==> src/rtl/gain_control.sv <==
// Front-panel gain control: synchronises and debounces up/down/mute buttons and
// produces a saturating 4-bit signed amplifier gain code with hold-to-repeat.
module gain_control #(
  parameter int         DEBOUNCE_CYCLES = 500000,
  parameter int         REPEAT_DELAY    = 25000000,
  parameter int         REPEAT_PERIOD   = 5000000,
  parameter logic [3:0] INIT_GAIN       = 4'b0000
) (
  input  logic       clk,
  input  logic       reset_n,
  input  logic       btn_up,
  input  logic       btn_down,
  input  logic       btn_mute,
  output logic [3:0] gain,
  output logic       muted,
  output logic       step
);

  localparam int DB_W    = (DEBOUNCE_CYCLES > 1) ? $clog2(DEBOUNCE_CYCLES + 1) : 1;
  localparam int RPT_MAX = (REPEAT_DELAY > REPEAT_PERIOD) ? REPEAT_DELAY : REPEAT_PERIOD;
  localparam int RPT_W   = (RPT_MAX > 1) ? $clog2(RPT_MAX + 1) : 1;

  localparam logic [DB_W-1:0]  DB_LAST     = DB_W'(DEBOUNCE_CYCLES - 1);
  localparam logic [RPT_W-1:0] DELAY_LAST  = RPT_W'(REPEAT_DELAY - 1);
  localparam logic [RPT_W-1:0] PERIOD_LAST = RPT_W'(REPEAT_PERIOD - 1);

  localparam logic signed [3:0] LEVEL_MAX = 4'sd7;
  localparam logic signed [3:0] LEVEL_MIN = -4'sd7;
  localparam logic [3:0]        MUTE_CODE = 4'b1000;

  typedef enum logic [1:0] {
    IDLE,
    DELAY,
    REPEAT
  } rpt_state_t;

  // Bit 0 = up, bit 1 = down, bit 2 = mute.
  logic [2:0] btn_raw;
  logic [2:0] stable_vec;
  logic [2:0] stable_prev_reg;
  logic [2:0] press_vec;

  assign btn_raw = {btn_mute, btn_down, btn_up};

  genvar gi;
  generate
    for (gi = 0; gi < 3; gi++) begin : g_btn
      logic            sync1_reg;
      logic            sync2_reg;
      logic            stable_reg;
      logic [DB_W-1:0] db_cnt_reg;

      always_ff @(posedge clk) begin
        if (!reset_n) begin
          sync1_reg  <= 1'b0;
          sync2_reg  <= 1'b0;
          stable_reg <= 1'b0;
          db_cnt_reg <= '0;
        end else begin
          sync1_reg <= btn_raw[gi];
          sync2_reg <= sync1_reg;
          if (sync2_reg == stable_reg) begin
            db_cnt_reg <= '0;
          end else if (db_cnt_reg == DB_LAST) begin
            // Level has disagreed for DEBOUNCE_CYCLES samples in a row: accept it.
            stable_reg <= sync2_reg;
            db_cnt_reg <= '0;
          end else begin
            db_cnt_reg <= db_cnt_reg + 1'b1;
          end
        end
      end

      assign stable_vec[gi] = stable_reg;
      assign press_vec[gi]  = stable_reg & ~stable_prev_reg[gi];
    end
  endgenerate

  always_ff @(posedge clk) begin
    if (!reset_n) begin
      stable_prev_reg <= '0;
    end else begin
      stable_prev_reg <= stable_vec;
    end
  end

  logic up_stable, down_stable, both_high;
  logic up_press, down_press, mute_press;

  assign up_stable   = stable_vec[0];
  assign down_stable = stable_vec[1];
  assign both_high   = up_stable & down_stable;
  assign up_press    = press_vec[0];
  assign down_press  = press_vec[1];
  assign mute_press  = press_vec[2];

  rpt_state_t       state_reg, state_next;
  logic [RPT_W-1:0] rpt_cnt_reg, rpt_cnt_next;
  logic             dir_up_reg, dir_up_next;
  logic             step_req;
  logic             step_up;
  logic             active_held;
  logic             other_held;

  always_ff @(posedge clk) begin
    if (!reset_n) begin
      state_reg   <= IDLE;
      rpt_cnt_reg <= '0;
      dir_up_reg  <= 1'b0;
    end else begin
      state_reg   <= state_next;
      rpt_cnt_reg <= rpt_cnt_next;
      dir_up_reg  <= dir_up_next;
    end
  end

  always_comb begin
    state_next   = state_reg;
    rpt_cnt_next = rpt_cnt_reg;
    dir_up_next  = dir_up_reg;
    step_req     = 1'b0;
    step_up      = dir_up_reg;
    active_held  = dir_up_reg ? up_stable : down_stable;
    other_held   = dir_up_reg ? down_stable : up_stable;

    case (state_reg)
      IDLE: begin
        if (!both_high && (up_press || down_press)) begin
          step_req     = 1'b1;
          step_up      = up_press;
          dir_up_next  = up_press;
          state_next   = DELAY;
          rpt_cnt_next = '0;
        end
      end
      DELAY: begin
        if (!active_held || other_held) begin
          state_next   = IDLE;
          rpt_cnt_next = '0;
        end else if (rpt_cnt_reg == DELAY_LAST) begin
          step_req     = 1'b1;
          state_next   = REPEAT;
          rpt_cnt_next = '0;
        end else begin
          rpt_cnt_next = rpt_cnt_reg + 1'b1;
        end
      end
      REPEAT: begin
        if (!active_held || other_held) begin
          state_next   = IDLE;
          rpt_cnt_next = '0;
        end else if (rpt_cnt_reg == PERIOD_LAST) begin
          step_req     = 1'b1;
          rpt_cnt_next = '0;
        end else begin
          rpt_cnt_next = rpt_cnt_reg + 1'b1;
        end
      end
      default: begin
        state_next   = IDLE;
        rpt_cnt_next = '0;
      end
    endcase
  end

  logic signed [3:0] level_reg, level_next;
  logic              muted_reg, muted_next;
  logic [3:0]        gain_reg, gain_next;
  logic              step_reg, step_next;

  always_comb begin
    level_next = level_reg;
    muted_next = muted_reg;
    step_next  = 1'b0;

    if (mute_press) begin
      // A mute press in the same cycle as a step wins; the step is dropped.
      muted_next = ~muted_reg;
      step_next  = 1'b1;
    end else if (step_req) begin
      if (muted_reg) begin
        muted_next = 1'b0;
        step_next  = 1'b1;
      end else if (step_up) begin
        if (level_reg != LEVEL_MAX) begin
          level_next = level_reg + 4'sd1;
          step_next  = 1'b1;
        end
      end else begin
        if (level_reg != LEVEL_MIN) begin
          level_next = level_reg - 4'sd1;
          step_next  = 1'b1;
        end
      end
    end

    gain_next = muted_next ? MUTE_CODE : level_next;
  end

  always_ff @(posedge clk) begin
    if (!reset_n) begin
      level_reg <= INIT_GAIN;
      muted_reg <= 1'b0;
      gain_reg  <= INIT_GAIN;
      step_reg  <= 1'b0;
    end else begin
      level_reg <= level_next;
      muted_reg <= muted_next;
      gain_reg  <= gain_next;
      step_reg  <= step_next;
    end
  end

  assign gain  = gain_reg;
  assign muted = muted_reg;
  assign step  = step_reg;

endmodule

==> config.mk <==
export PLATFORM = asap7
export DESIGN_NAME = gain_control
export DESIGN_NICKNAME = d
export VERILOG_FILES = /design/src/rtl/gain_control.sv
export SDC_FILE = /design/constraint.sdc
export NUM_CORES = 1
export LEC_CHECK = 0
export ABC_AREA = 1
export BUFFER_PORTS_ARGS = -buffer_cell BUFx2_ASAP7_75t_R
export CAP_MARGIN = 20
export CORE_MARGIN = 1
export CORE_UTILIZATION = 55
export CORNER = WC
export DETAILED_ROUTE_END_ITERATION = 7
export PLACE_DENSITY = 0.83
export SKIP_LAST_GASP = 1
export SLEW_MARGIN = 25
export SYNTH_ARGS = -nofsm -noshare
export SYNTH_HDL_FRONTEND = slang
export SYNTH_SLANG_ARGS = --single-unit
==> constraint.sdc <==
# times in ps, capacitances in fF
create_clock -name clk -period 590 [get_ports clk]
set_clock_uncertainty 15 [all_clocks]
set_input_delay 29.5 -clock clk [delete_from_list [all_inputs] [get_ports clk]]
set_output_delay 29.5 -clock clk [all_outputs]
set_load 0.5 [all_outputs]
# Word-level counts from Yosys, hierarchy flattened
# Cells that the tools add are included.
# word_totals
elab_cells,104
out_inout_bits,6
reg_bits,107
# op_classes
bitwise_logic,12
reduce_logical,14
addsub,6
muxes,36
n_eq_ne,15
# op_table
cell,n
$mux 25,5
$pmux 25 s3,1
$add 19x1->19 const B,3
$eq 19x19->1 const B,3
$mux 4,7
$add 25x1->25 const B,1
$eq 25x23->1 const B,1
$eq 25x25->1 const B,1
$mux 1,17
$reduce_or 3->1,3
$mux 2,4
$ne 4x4->1 const B,2
$not 1->1,8
$pmux 2 s3,1
$reduce_and 2->1,3
$add 4x2->4 const B,1
$and 1x1->1,4
$ne 2x2->1 const B,2
$sub 4x2->4 const B,1
$eq 1x1->1,3
$ne 3x3->1 const B,1
$pmux 1 s3,1
$reduce_and 3->1,1
$eq 2x1->1 const B,1
6 further kinds,8

# Depth between registers and ports, before layout
# Gate-level depths: netlist of run 1.
# depth
depth_word,11
depth_mapped,11
depth_no_buf,10

# Worst setup path before layout of run 1
# OpenSTA, ideal clock, no wires.
# synth_timing
kind,reg-to-reg
start,register rpt_cnt_reg[18]
end,register rpt_cnt_reg[9]
required_ps,545.7
path_buffers,1
slack_ps,117.9
arrival_time_ps,427.8
setup_ps,29.3
path_stages_with_launch,10
path_cell_list,DFFHQNx1 NOR2x2 NAND2x1 NOR2x1 AND3x1 NAND2x1 AOI21x1 AOI21x1 BUFx3 AND3x2
# synth_via
elab_chain_cells,4
elab_cells_between_ends,7
cone_classes,eq/ne: 2; mux: 5
# synth_rtl
item,line,text
"start, declared",98,"logic [RPT_W-1:0] rpt_cnt_reg, rpt_cnt_next;"
"start signal, assigned",112,rpt_cnt_reg <= rpt_cnt_next;
$eq 25x23->1 / $eq 25x25->1 (equally long branches),"152, 140",
$mux 25 (on tied branches),"152, 140",
$mux 25 (on tied branches),"149, 137",
$pmux 25 s3 (*),126,case (state_reg)
# Mark *: on every way between the ends. The rest lies on a longest branch, timed or not.
# A chain may end at the register's enable or synchronous reset.

# Final worst setup path of run 1
# layout_timing
start,register rpt_cnt_reg[18]
end,register rpt_cnt_reg[7]
# Same word-level chain as after synthesis.

==> results by stage, run 1 <==
STA:
- The count of final hold-check violations is 0.
- The max-slew headroom at the worst pin is 57.9%.
- The transition at the pin with the smallest max-transition slack is ~130 ps.
- The smallest clock period supported by the final layout is computed as 513 ps.
- Setup total negative slack on the finished layout was measured at 0 ps.
- The total of endpoints with negative setup slack in the final report is 0.
- The post-route fraction of the period consumed by the critical path is 87.0%.
- The number of slew-limit violations in the final report is 0.
- Setup slack on the critical path of the routed design comes to ~77 ps.
- The maximum clock rate is a little under 2000 MHz.
- Setup repair after global routing left no endpoint under its margin.

Final layout:
- The post-synthesis to final-layout area growth is 6.17%.
- The post-layout instance count excluding filler cells is ~770.
- With fillers left out, the area of the finished cells amounts to 85.0 µm².
- Cells fill 59.7% of the core in the end.
- The number of flip-flops under the largest register name is 57.
- The count of antenna diodes in the layout is 0.
- The ratio of cells with drive above 1 in the final layout is 17.5%.
- The final-stage net count is 682.

Logic synthesis:
- The cell with the most instances after synthesis is INVx1.
- The sequential element share of the synthesized area is about two fifths.
- The unique cell type count in the Yosys netlist is 35.
- The top-area cell type share of the netlist area is 39.0%.
- For this run, the number of Yosys warnings is 1.
- The number of nets in the synthesized netlist is 659.
- In this run, synthesis produced a sequential element count of approximately 110.
- The synthesized netlist cell count is 654.
- Among all flip-flop cells after synthesis, the most frequent one is DFFHQNx1.
- In the post-synthesis netlist, the biggest area contributors are DFFHQNx1 (39%), NAND2x1 (8.1%), NOR2x1 (7.9%).
- The proportion of register bits with asynchronous set or reset after synthesis is 0%.
- The mean cell area of the mapped netlist is 0.122 µm².
- The synthesized netlist occupies a cell area of between 80 and 90 µm².
- Summed over all instances, the cell type with the most area after synthesis is DFFHQNx1.
- The commonest cells after synthesis are INVx1 (109), DFFHQNx1 (107), NAND2x1 (74).

CTS:
- The number of buffers inserted by post-CTS setup repair is 0.
- The deepest clock path buffer count is 2.
- Clock tree synthesis found a total of 107 sinks.
- Clock-pin slew was measured on the worst setup and hold paths at roughly 45 ps.
- Counting the buffers created by CTS gives 9.
- At the later pin of the worst-skew pair, clock insertion delay measures 98 ps.
- The number of H-tree branching levels is 3.
- The cell at the root of the clock tree is BUFx4.
- The clock tree from TritonCTS is built.

Route:
- The number of detailed-route iterations in the first pass is 3.
- After detailed routing, the M3 layer carries approximately 560 µm of wire.
- The routed design has 1.09 mm of wire.
- The first routing iteration left 66 violations.
- After detailed routing, the number of vias per cell comes to between 6 and 7.
- The routed layout has 4893 vias.
- The M2 routed wirelength after detailed routing is 449 µm.
- After detailed routing, the average wire length per cell comes to 1.42 µm.
- The count of antenna-violating nets left after detailed routing is 0.
- The post-route DRC violation count is 0.
- The routed wire length on M4 is 60 µm.

Placement:
- OpenSTA, run right after detailed placement, puts the worst setup slack at about 87 ps.
- The last weighted congestion value of the routability-driven placer is 0.503.
- Summed over all nets, the half-perimeter wirelength after detailed placement is roughly 830 µm.
- Summing all placed instances gives a cell area of 82.4 µm².
- The number of cells in the design after placement is 741.
- The count of input and output buffers is 10.

Power and ir drop:
- The power density of the placed cells is 3110 nW/µm².
- The switching part of the total is between 20% and 30%.
- The power share of the sequential group is approximately 64%.
- The proportion of power drawn by the clock network is 33.3%.
- The total internal power is 0.000208 W.
- Summed over all cells, the static leakage comes to around 1000 nW.
- The combinational share of power is 2.8%.
- The analysis attributes to net switching a power of 0.0000552 W.
- The peak supply drop is 0.00121 V.

Critical path:
- The type of origin of the critical path is a flip-flop.
- Of all nets on the critical path, the largest fanout is 15.
- STA classifies the critical path endpoint as a flip-flop.
- Data arrives at the worst endpoint at approximately 570 ps.
- The critical path start-end classification is reg2reg.
- At the worst endpoint, the required time is 650 ps.

Outcome:
- The run finished with clean final reports.

Die:
- The total area inside the core boundary comes to 142 µm².
- The initial utilization of the core area, before any placement, comes to around 56%.
- The floorplan step set the die height to around 14 µm.
- The initialized floorplan defines 44 standard-cell rows.
- The number of I/O pins is 11.
- Measured along the x axis, the die boundary spans between 10 and 15 µm.
- The die covers 198 µm².

Flow run:
- The max-capacitance violation count is 0.

GRT:
- The first global-routing pass estimated 1.94 mm of wire.
- The largest net degree at the start of global routing is 19.
- Global routing used 15.6% of the available M2 tracks.
- The layer with the highest usage is M3.
- The routing usage on M4 is 2.25%.
- For this run, the total global-route usage over all layers was measured as 7.29%.
- The via count of the first global-routing pass is slightly below 5k.
- After global routing the overflow that remains totals 0.
- Global routing used around 16% of the available M3 tracks.

Hold path:
- The path class of the tightest hold or removal check is in2reg.
[timing repair]
action / in CTS / in global routing
endpoints found under the hold margin: 9 / 0
resized for setup: 0 / 0
hold buffers: 11 / 0
[metrics by stage]
step	hold WS [ps]	total power [W]
CTS	13.2	0.000266
detailed placement	50.0	0.000182
global placement	49.9	0.000182
finish	15.8	0.000264
global route	10.8	0.000271
floorplan	24.1	0.000182
[worst paths after layout]
kind	start	to	slack, ps	cells past startpoint
worst min register to register	g_btn[0].sync1_reg	g_btn[0].sync2_reg	55	1
worst max-delay path	rpt_cnt_reg[18]	rpt_cnt_reg[7]	77	9
worst max register to register	rpt_cnt_reg[18]	rpt_cnt_reg[7]	77	9
worst min-delay path	reset_n	state_reg[1]	16	3
[critical path, stage by stage (launching register included)]
cell and delay [ps]:
DFFHQNx1 113, NOR2x2 51, NAND2x1 37, NOR2x1 29, AND3x1 41, NAND2x1 26, AOI21x1 19, AOI21x1 22
BUFx2 73, AND3x2 60
[cell families (layout without fill, tap and decap cells)]
family          Yosys count  after routing  share of synthesized area, %
simple gates            316            316                          38.3
flops                   107            107                          39.0
compound gates           96             96                          13.3
xor+xnor                  8              8                          1.62
buf+inv                 127            153                          7.77
[power by group through the flow]
stage | Combinational, W | Sequential, W | Clock (W)
2_1_floorplan | 0.00000552 | 0.000176 | 0
3_3_place_gp | 0.00000614 | 0.000176 | 0
3_5_place_dp | 0.00000626 | 0.000176 | 0
4_1_cts | 0.00000722 | 0.000169 | 0.0000897
5_1_grt | 0.00000775 | 0.000169 | 0.0000942
6_report | 0.00000737 | 0.000169 | 0.0000878
[layer usage]
layer / vias up / part of all wire, %
M2: 2619 / 41
M4: 17 / 5.5
M5: 0 / 1.6
M1: 2129 / -
M3: 128 / 52
M7: - / 0
M6: 0 / 0
[layout by cell type, fill, tap and decap left out]
master,instances
AND2x2,32
AND3x1,64
AND3x2,10
AND3x4,1
AND4x1,8
AND5x1,2
AO21x1,17
AOI211x1,1
AOI21x1,30
AOI22x1,1
BUFx10,2
BUFx2,26
BUFx3,1
BUFx4,9
BUFx4f,1
BUFx6f,1
DFFHQNx1,107
INVx1,109
INVx2,2
INVx3,2
NAND2x1,74
NAND2x2,2
NAND3x1,15
NAND3x2,2
NOR2x1,72
NOR2x2,4
NOR3x1,6
NOR3x2,1
OA211x2,3
OA21x2,11
OAI21x1,32
OAI22x1,1
OR2x2,2
OR3x1,13
OR4x1,8
XNOR2x2,2
XOR2x1,1
XOR2x2,5
[area by class of cell]
type / instances / area, µm²
sequential: 107 / 31.2
clock inverter: 1 / 0.0729
fill: 723 / 57.4
timing repair buffer: 27 / 2.06
inverter: 112 / 4.96
clock buffer: 13 / 1.52
tap: 88 / 2.57
multi-input combinational: 420 / 42.6
No activity file was read; power rests on OpenSTA's default activity.
==> run 2: changes to the inputs <==
--- a/config.mk
+++ b/config.mk
@@ -6,13 +6,14 @@
 export NUM_CORES = 1
 export LEC_CHECK = 0
 export ABC_AREA = 1
-export BUFFER_PORTS_ARGS = -buffer_cell BUFx2_ASAP7_75t_R
 export CAP_MARGIN = 20
 export CORE_MARGIN = 1
 export CORE_UTILIZATION = 55
 export CORNER = WC
 export DETAILED_ROUTE_END_ITERATION = 7
-export PLACE_DENSITY = 0.83
+export DONT_BUFFER_PORTS = 1
+export PLACE_DENSITY = 0.82
+export RECOVER_POWER = 25
 export SKIP_LAST_GASP = 1
 export SLEW_MARGIN = 25
 export SYNTH_ARGS = -nofsm -noshare
==> run 2 against run 1 <==
  * Critical path depth up 1
  * Critical path type unchanged
  * Cell area fell by 0.21%
  * Largest cell class unchanged
  * Hold slack got worse by 6.2 ps
  * Cell count shrank 0.26%
==> results by stage, run 2 (synthesis results as in run 1) <==
Route:
- The post-route DRC violation count is 0 (unchanged).
- The routed via count came to 4971 (was 4893).
- The final wirelength was 1.09 mm (about the same).
- The routed wire length on M4 is 56 µm (was 60 µm).
- The number of violations reported at the end of detailed-routing iteration 0 is 68 (was 66).
- The routed wire length per instance came to 1.42 µm (about the same).
- The count of antenna-violating nets left after detailed routing is 0 (unchanged).
- The wire length on M3 was 565 µm (was 563 µm).
- The number of detailed-route iterations in the first pass is 3 (unchanged).
- The M2 routed wirelength after detailed routing is 450 µm (was 449 µm).
- The via density per instance is 6.49 (was 6.37).

Final layout:
- The commonest non-fill, non-tap cell in the layout was INVx1 (unchanged).
- The number of flip-flops under the largest register name is 57 (unchanged).
- The ratio of cells with drive above 1 in the final layout is 17.1% (was 17.5%).
- The post-layout instance count excluding filler cells is 766 (was 768).
- The count of antenna diodes in the layout came to 0 (unchanged).
- The post-synthesis to final-layout area growth is 5.95% (was 6.17%).
- The number of filler cells placed in the layout is 716 (was 723).
- Commonest cells after routing, fill and taps aside: INVx1 (109), DFFHQNx1 (107), NAND2x1 (74) (unchanged).
- The final-stage net count came to 678 (was 682).

CTS:
- The hold-fix buffer count after cts is 17 (was 11).
- The number of H-tree branching levels is 3 (unchanged).
- The deepest clock path buffer count is 2 (unchanged).
- The CTS sink count is 107 (unchanged).
- The cell at the root of the clock tree is BUFx4 (unchanged).
- The number of buffers created by CTS came to 9 (unchanged).
- The clock tree from TritonCTS is built (unchanged).
- The clock latency of the later-clocked register in the worst-skew pair was 98 ps (about the same).
- The CTS clock-pin slew for the worst setup and hold paths is 46 ps (was 45 ps).
- The number of buffers inserted by post-CTS setup repair is 0 (unchanged).
- The count of cells resized by post-cts repair is 0 (unchanged).

Die:
- The chip width is 14.1 µm (unchanged).
- The starting density of the core is 56.2% (unchanged).
- The standard-cell row count is 44 (unchanged).
- The number of I/O pins was 11 (unchanged).
- The area inside the core boundary was 142 µm² (unchanged).
- The die area is 198 µm² (unchanged).
- The chip height is 14.1 µm (unchanged).

GRT:
- The largest net degree at the start of global routing is 20 (was 19).
- The via count of the first global-routing pass came to 4885 (was 4831).
- The wire length of the first global-routing pass is 1.96 mm (was 1.94 mm).
- The final global-route overflow total is 0 (unchanged).
- The overall fraction of global-route tracks in use was 7.32% (was 7.29%).

Critical path:
- The library cell contributing the largest single delay on the critical path is DFFHQNx1 (unchanged).
- The cell repeated most along the worst path is AOI21x1.
- The data arrival time of the worst path is 595 ps (was 573 ps).
- The setup slack of the most critical reg-to-reg path came to 60 ps (was 77 ps).
- The critical path start-end classification is reg2reg (unchanged).
- Ordered list of cells on the worst path: NOR2x1 > NAND2x1 > NOR2x1 > AND3x1 > NAND2x1 > AOI21x1 > AOI21x1 > BUFx6f > OAI21x1 > AOI21x1 (was NOR2x2 > NAND2x1 > NOR2x1 > AND3x1 > NAND2x1 > AOI21x1 > AOI21x1 > BUFx2 > AND3x2).
- The dominant delay contributor by cell family on the critical path is simple AND/OR/NAND/NOR gates (unchanged).
- The type of origin of the critical path is a flip-flop (unchanged).
- The endpoint type of the worst setup path is a flip-flop (unchanged).
- The delay contributed by the slowest stage of the critical path is 107 ps (was 113 ps).
- The required arrival time at the worst endpoint is 655 ps (was 650 ps).
- The number of buffers and inverters on the critical path is 1 (unchanged).
- The top fanout value on the critical path came to 19 (was 15).

STA:
- The max-slew headroom at the worst pin is 44.1% (was 57.9%).
- The total negative slack for setup checks is 0 ps (unchanged).
- The maximum clock rate is 1890 MHz (was 1950 MHz).
- The transition at the pin with the smallest max-transition slack is 179 ps (was 135 ps).
- The count of final hold-check violations is 0 (unchanged).
- The worst hold slack is 9.62 ps (was 15.8 ps).
- The number of slew-limit violations in the final report is 0 (unchanged).
- The total of endpoints with negative setup slack in the final report is 0 (unchanged).
- RSZ-0062 raised after global routing: no (unchanged).
- The shortest clock period the worst path allows after layout is 530 ps (was 513 ps).
- The post-route fraction of the period consumed by the critical path is 89.8% (was 87.0%).
- The final worst slack was 60.3 ps (was 76.7 ps).

Flow run:
- The max-capacitance violation count is 0 (unchanged).

Power and ir drop:
- The power share of the sequential group is 63.4% (was 63.9%).
- The switching part of the total came to 21.8% (was 20.9%).
- The net load switching power is 0.0000580 W (was 0.0000552 W).
- The reported leakage power came to 1010 nW (was 1020 nW).
- The power density of the placed cells was 3140 nW/µm² (was 3110 nW/µm²).
- The proportion of power drawn by the clock network is 33.8% (was 33.3%).
- The peak supply drop is 0.00123 V (was 0.00121 V).
- The combinational share of power is 2.8% (about the same).
- The total internal power is 0.000207 W (was 0.000208 W).

Placement:
- The half-perimeter wire length after placement was 826 µm (was 834 µm).
- The worst slack at placement was 82.1 ps (was 87.1 ps).
- The count of input and output buffers is 0 (was 10).
- The number of cells in the design after placement is 731 (was 741).
- The last weighted congestion value of the routability-driven placer is 0.515 (was 0.503).

Outcome:
- Outcome: finished clean (unchanged).

Hold path:
- The path class of the lowest-slack min-delay path is in2reg (unchanged).
-- run 2: worst min-delay path, delay by kind of cell --
| family | cells | cell delay (ps) |
|---|---|---|
| buffers and inverters | 2 | 60 |
| AOI/OAI and AO/OA | 1 | 58 |
-- run 2: power groups by stage --
stage,clock [W],combinational [W],sequential [W]
global route,0.0000965,0.00000784,0.000169
finish,0.0000900,0.00000742,0.000169
global placement,0,0.00000552,0.000176
detailed placement,0,0.00000558,0.000176
floorplan,0,0.00000552,0.000176
CTS,0.0000916,0.00000734,0.000169
-- run 2: final cells by class --
cell class / count / area (µm²) / share of cell area, %
Clock buffer: 14 / 1.50 / 1.77
Tap cell: 88 / 2.57 / 3.02
Inverter: 112 / 4.96 / 5.84
Timing Repair Buffer: 23 / 1.82 / 2.15
Multi-Input combinational cell: 420 / 42.6 / 50.2
Clock inverter: 2 / 0.204 / 0.241
Sequential cell: 107 / 31.2 / 36.8
-- run 2: per-stage QoR --
| stage | utilization, % | power [W] | cell area, µm² |
|---|---|---|---|
| 2_1_floorplan | - | 0.000182 | 80.1 |
| 3_3_place_gp | 57.4 | 0.000182 | 81.7 |
| 3_5_place_dp | 57.4 | 0.000182 | 81.7 |
| 4_1_cts | 59.5 | 0.000268 | 84.7 |
| 5_1_grt | 59.6 | 0.000273 | 84.8 |
| 6_report | 59.6 | 0.000266 | 84.8 |
-- run 2: worst paths after layout --
| kind | startpoint | to | depth (start not counted) |
|---|---|---|---|
| max | rpt_cnt_reg[18] | rpt_cnt_reg[20] | 10 |
| min | reset_n | state_reg[1] | 3 |
| max reg2reg | rpt_cnt_reg[18] | rpt_cnt_reg[20] | 10 |
| min reg2reg | g_btn[0].sync1_reg | g_btn[0].sync2_reg | 1 |
-- run 2: routing by layer --
layer  track usage [%]  vias to the layer above  share of wire [%]
M4                2.37                       15                5.1
M3                15.4                      133                 52
M5                1.71                        0                1.6
M7                   0                        -                  0
M2                16.0                     2700                 41
M6                   0                        0                  0
M1                   -                     2123                  -
==> run 3: changes to the inputs <==
--- a/config.mk
+++ b/config.mk
@@ -12,6 +12,7 @@
 export CORNER = WC
 export DETAILED_ROUTE_END_ITERATION = 7
 export DONT_BUFFER_PORTS = 1
+export MAX_ROUTING_LAYER = M5
 export PLACE_DENSITY = 0.82
 export RECOVER_POWER = 25
 export SKIP_LAST_GASP = 1
==> run 3 against run 2 <==
  * Non-clock buffer count increased by 1
  * Clock-buffer cell count stayed put
  * Combinational power up 0.7%
  * Hold slack better by 9.9 ps
  * Sequential share of layout area is 0.095 points lower
  * Wire length grew 1.1%
  * Sequential power hardly changed
  * Worst setup slack got worse by 3.0 ps
  * Core utilization rose by 0.15 points
  * First-iteration DRC count up 16%
  * Total power increased by 2.9%
  * Critical path type unchanged
  * Largest power group unchanged
==> results by stage, run 3 (synthesis results as in run 1) <==
CTS:
- The CTS sink count is 107 (unchanged).
- The CTS clock-pin slew for the worst setup and hold paths came to 44 ps (was 46 ps).
- The deepest clock path buffer count is 2 (unchanged).
- The clock latency of the later-clocked register in the worst-skew pair was 98 ps (about the same).
- The hold-fix buffer count after cts is 18 (was 17).
- The clock tree from TritonCTS is built (unchanged).
- The count of cells resized by post-cts repair came to 0 (unchanged).
- The number of buffers inserted by post-CTS setup repair came to 0 (unchanged).
- The number of buffers created by CTS is 9 (unchanged).
- The number of H-tree branching levels came to 3 (unchanged).
- The cell at the root of the clock tree was BUFx4 (unchanged).

GRT:
- The final global-route overflow total is 0 (unchanged).
- The overall fraction of global-route tracks in use is 9.51% (was 7.32%).
- The wire length of the first global-routing pass is 1.95 mm (was 1.96 mm).
- The via count of the first global-routing pass is 4755 (was 4885).
- The largest net degree at the start of global routing is 20 (unchanged).

Placement:
- The half-perimeter wire length after placement is 817 µm (was 826 µm).
- The count of input and output buffers is 0 (unchanged).
- The last weighted congestion value of the routability-driven placer was 0.549 (was 0.515).
- The number of cells in the design after placement is 731 (unchanged).

STA:
- The count of final hold-check violations came to 0 (unchanged).
- The transition at the pin with the smallest max-transition slack came to 180 ps (was 179 ps).
- The number of slew-limit violations in the final report is 0 (unchanged).
- The total negative slack for setup checks was 0 ps (unchanged).
- The shortest clock period the worst path allows after layout was 533 ps (was 530 ps).
- The maximum clock rate came to 1880 MHz (was 1890 MHz).
- The worst hold slack was 19.5 ps (was 9.62 ps).
- RSZ-0062 raised after global routing: no (unchanged).
- The post-route fraction of the period consumed by the critical path was 90.3% (was 89.8%).
- The max-slew headroom at the worst pin is 43.7% (was 44.1%).
- The total of endpoints with negative setup slack in the final report is 0 (unchanged).

Final layout:
- The post-layout instance count excluding filler cells is 767 (was 766).
- The ratio of cells with drive above 1 in the final layout came to 17.2% (was 17.1%).
- The final design utilization came to 59.7% (was 59.6%).
- The count of antenna diodes in the layout was 0 (unchanged).
- The final-stage net count is 679 (was 678).
- The number of filler cells placed in the layout came to 721 (was 716).
- Commonest cells after routing, fill and taps aside: INVx1 (109), DFFHQNx1 (107), NAND2x1 (74) (unchanged).
- The number of flip-flops under the largest register name was 57 (unchanged).
- The commonest non-fill, non-tap cell in the layout is INVx1 (unchanged).
- The post-synthesis to final-layout area growth is 6.23% (was 5.95%).

Die:
- The die area is 198 µm² (unchanged).
- The starting density of the core is 56.2% (unchanged).
- The number of I/O pins is 11 (unchanged).
- The area inside the core boundary is 142 µm² (unchanged).
- The standard-cell row count was 44 (unchanged).
- The chip height is 14.1 µm (unchanged).
- The chip width is 14.1 µm (unchanged).

Critical path:
- The endpoint type of the worst setup path is a flip-flop (unchanged).
- The data arrival time of the worst path was 594 ps (was 595 ps).
- The required arrival time at the worst endpoint is 651 ps (was 655 ps).
- The top fanout value on the critical path came to 19 (unchanged).
- The critical path start-end classification was reg2reg (unchanged).
- The type of origin of the critical path is a flip-flop (unchanged).

Power and ir drop:
- The overall power consumption is 0.000274 W (was 0.000266 W).
- The reported leakage power was 1010 nW (about the same).
- The peak supply drop is 0.00124 V (was 0.00123 V).
- The power density of the placed cells was 3220 nW/µm² (was 3140 nW/µm²).

Route:
- The number of detailed-route iterations in the first pass is 3 (unchanged).
- The via density per instance is 6.38 (was 6.49).
- The count of antenna-violating nets left after detailed routing is 0 (unchanged).
- The routed wire length per instance is 1.44 µm (was 1.42 µm).
- The routed via count is 4894 (was 4971).
- The number of violations reported at the end of detailed-routing iteration 0 is 79 (was 68).
- The post-route DRC violation count came to 0 (unchanged).
- The final wirelength is 1.10 mm (was 1.09 mm).

Flow run:
- The max-capacitance violation count was 0 (unchanged).

Hold path:
- The path class of the lowest-slack min-delay path is in2reg (unchanged).

Outcome:
- Outcome: finished clean (unchanged).
## run 3: cell types whose count changed in the layout (fill, tap and decap cells not counted), sizes merged
cell and delta:
BUF +1
## run 3: area by class of cell
class	count	area, µm²	share of cell area [%]
multi-input combinational	420	42.6	50.1
clock buffer	14	1.74	2.04
timing repair buffer	24	1.84	2.16
inverter	112	4.96	5.83
tap	88	2.57	3.02
sequential	107	31.2	36.7
clock inverter	2	0.175	0.206
## run 3: critical path, cell delays in order (launching register included)
cell and delay [ps]:
DFFHQNx1 106, NOR2x1 67, NAND2x1 43, NOR2x1 30
AND3x1 40, NAND2x1 26, AOI21x1 20, AOI21x1 48
BUFx6f 60, AND3x2 50
## run 3: final timing paths
path                                         start  slack, ps  depth (start not counted)            endpoint
worst min register to register  g_btn[2].sync1_reg         61                          1  g_btn[2].sync2_reg
worst max-delay path               rpt_cnt_reg[18]         57                          9      rpt_cnt_reg[9]
worst min-delay path                        btn_up         19                          5  g_btn[0].sync1_reg
worst max register to register     rpt_cnt_reg[18]         57                          9      rpt_cnt_reg[9]
## run 3: layer usage
metal	vias to the layer above	GRT usage (%)	wire, µm
M7	-	-	0
M6	0	-	0
M5	0	1.61	16
M4	16	2.43	54
M3	130	15.2	568
M2	2623	16.2	462
M1	2125	-	-
## run 3: stage by stage
stage | cell area [µm²] | worst slack [ps]
6_report | 85.1 | 57.2
5_1_grt | 85.1 | 40.4
3_3_place_gp | 81.7 | 91.2
4_1_cts | 85.0 | 73.3
3_5_place_dp | 81.7 | 82.0
2_1_floorplan | 80.1 | 118
## run 3: where the power goes
part / switching [W] / internal, W
clock: 0.0000539 / 0.0000437
sequential: 0.000000409 / 0.000168
combinational: 0.00000390 / 0.00000286
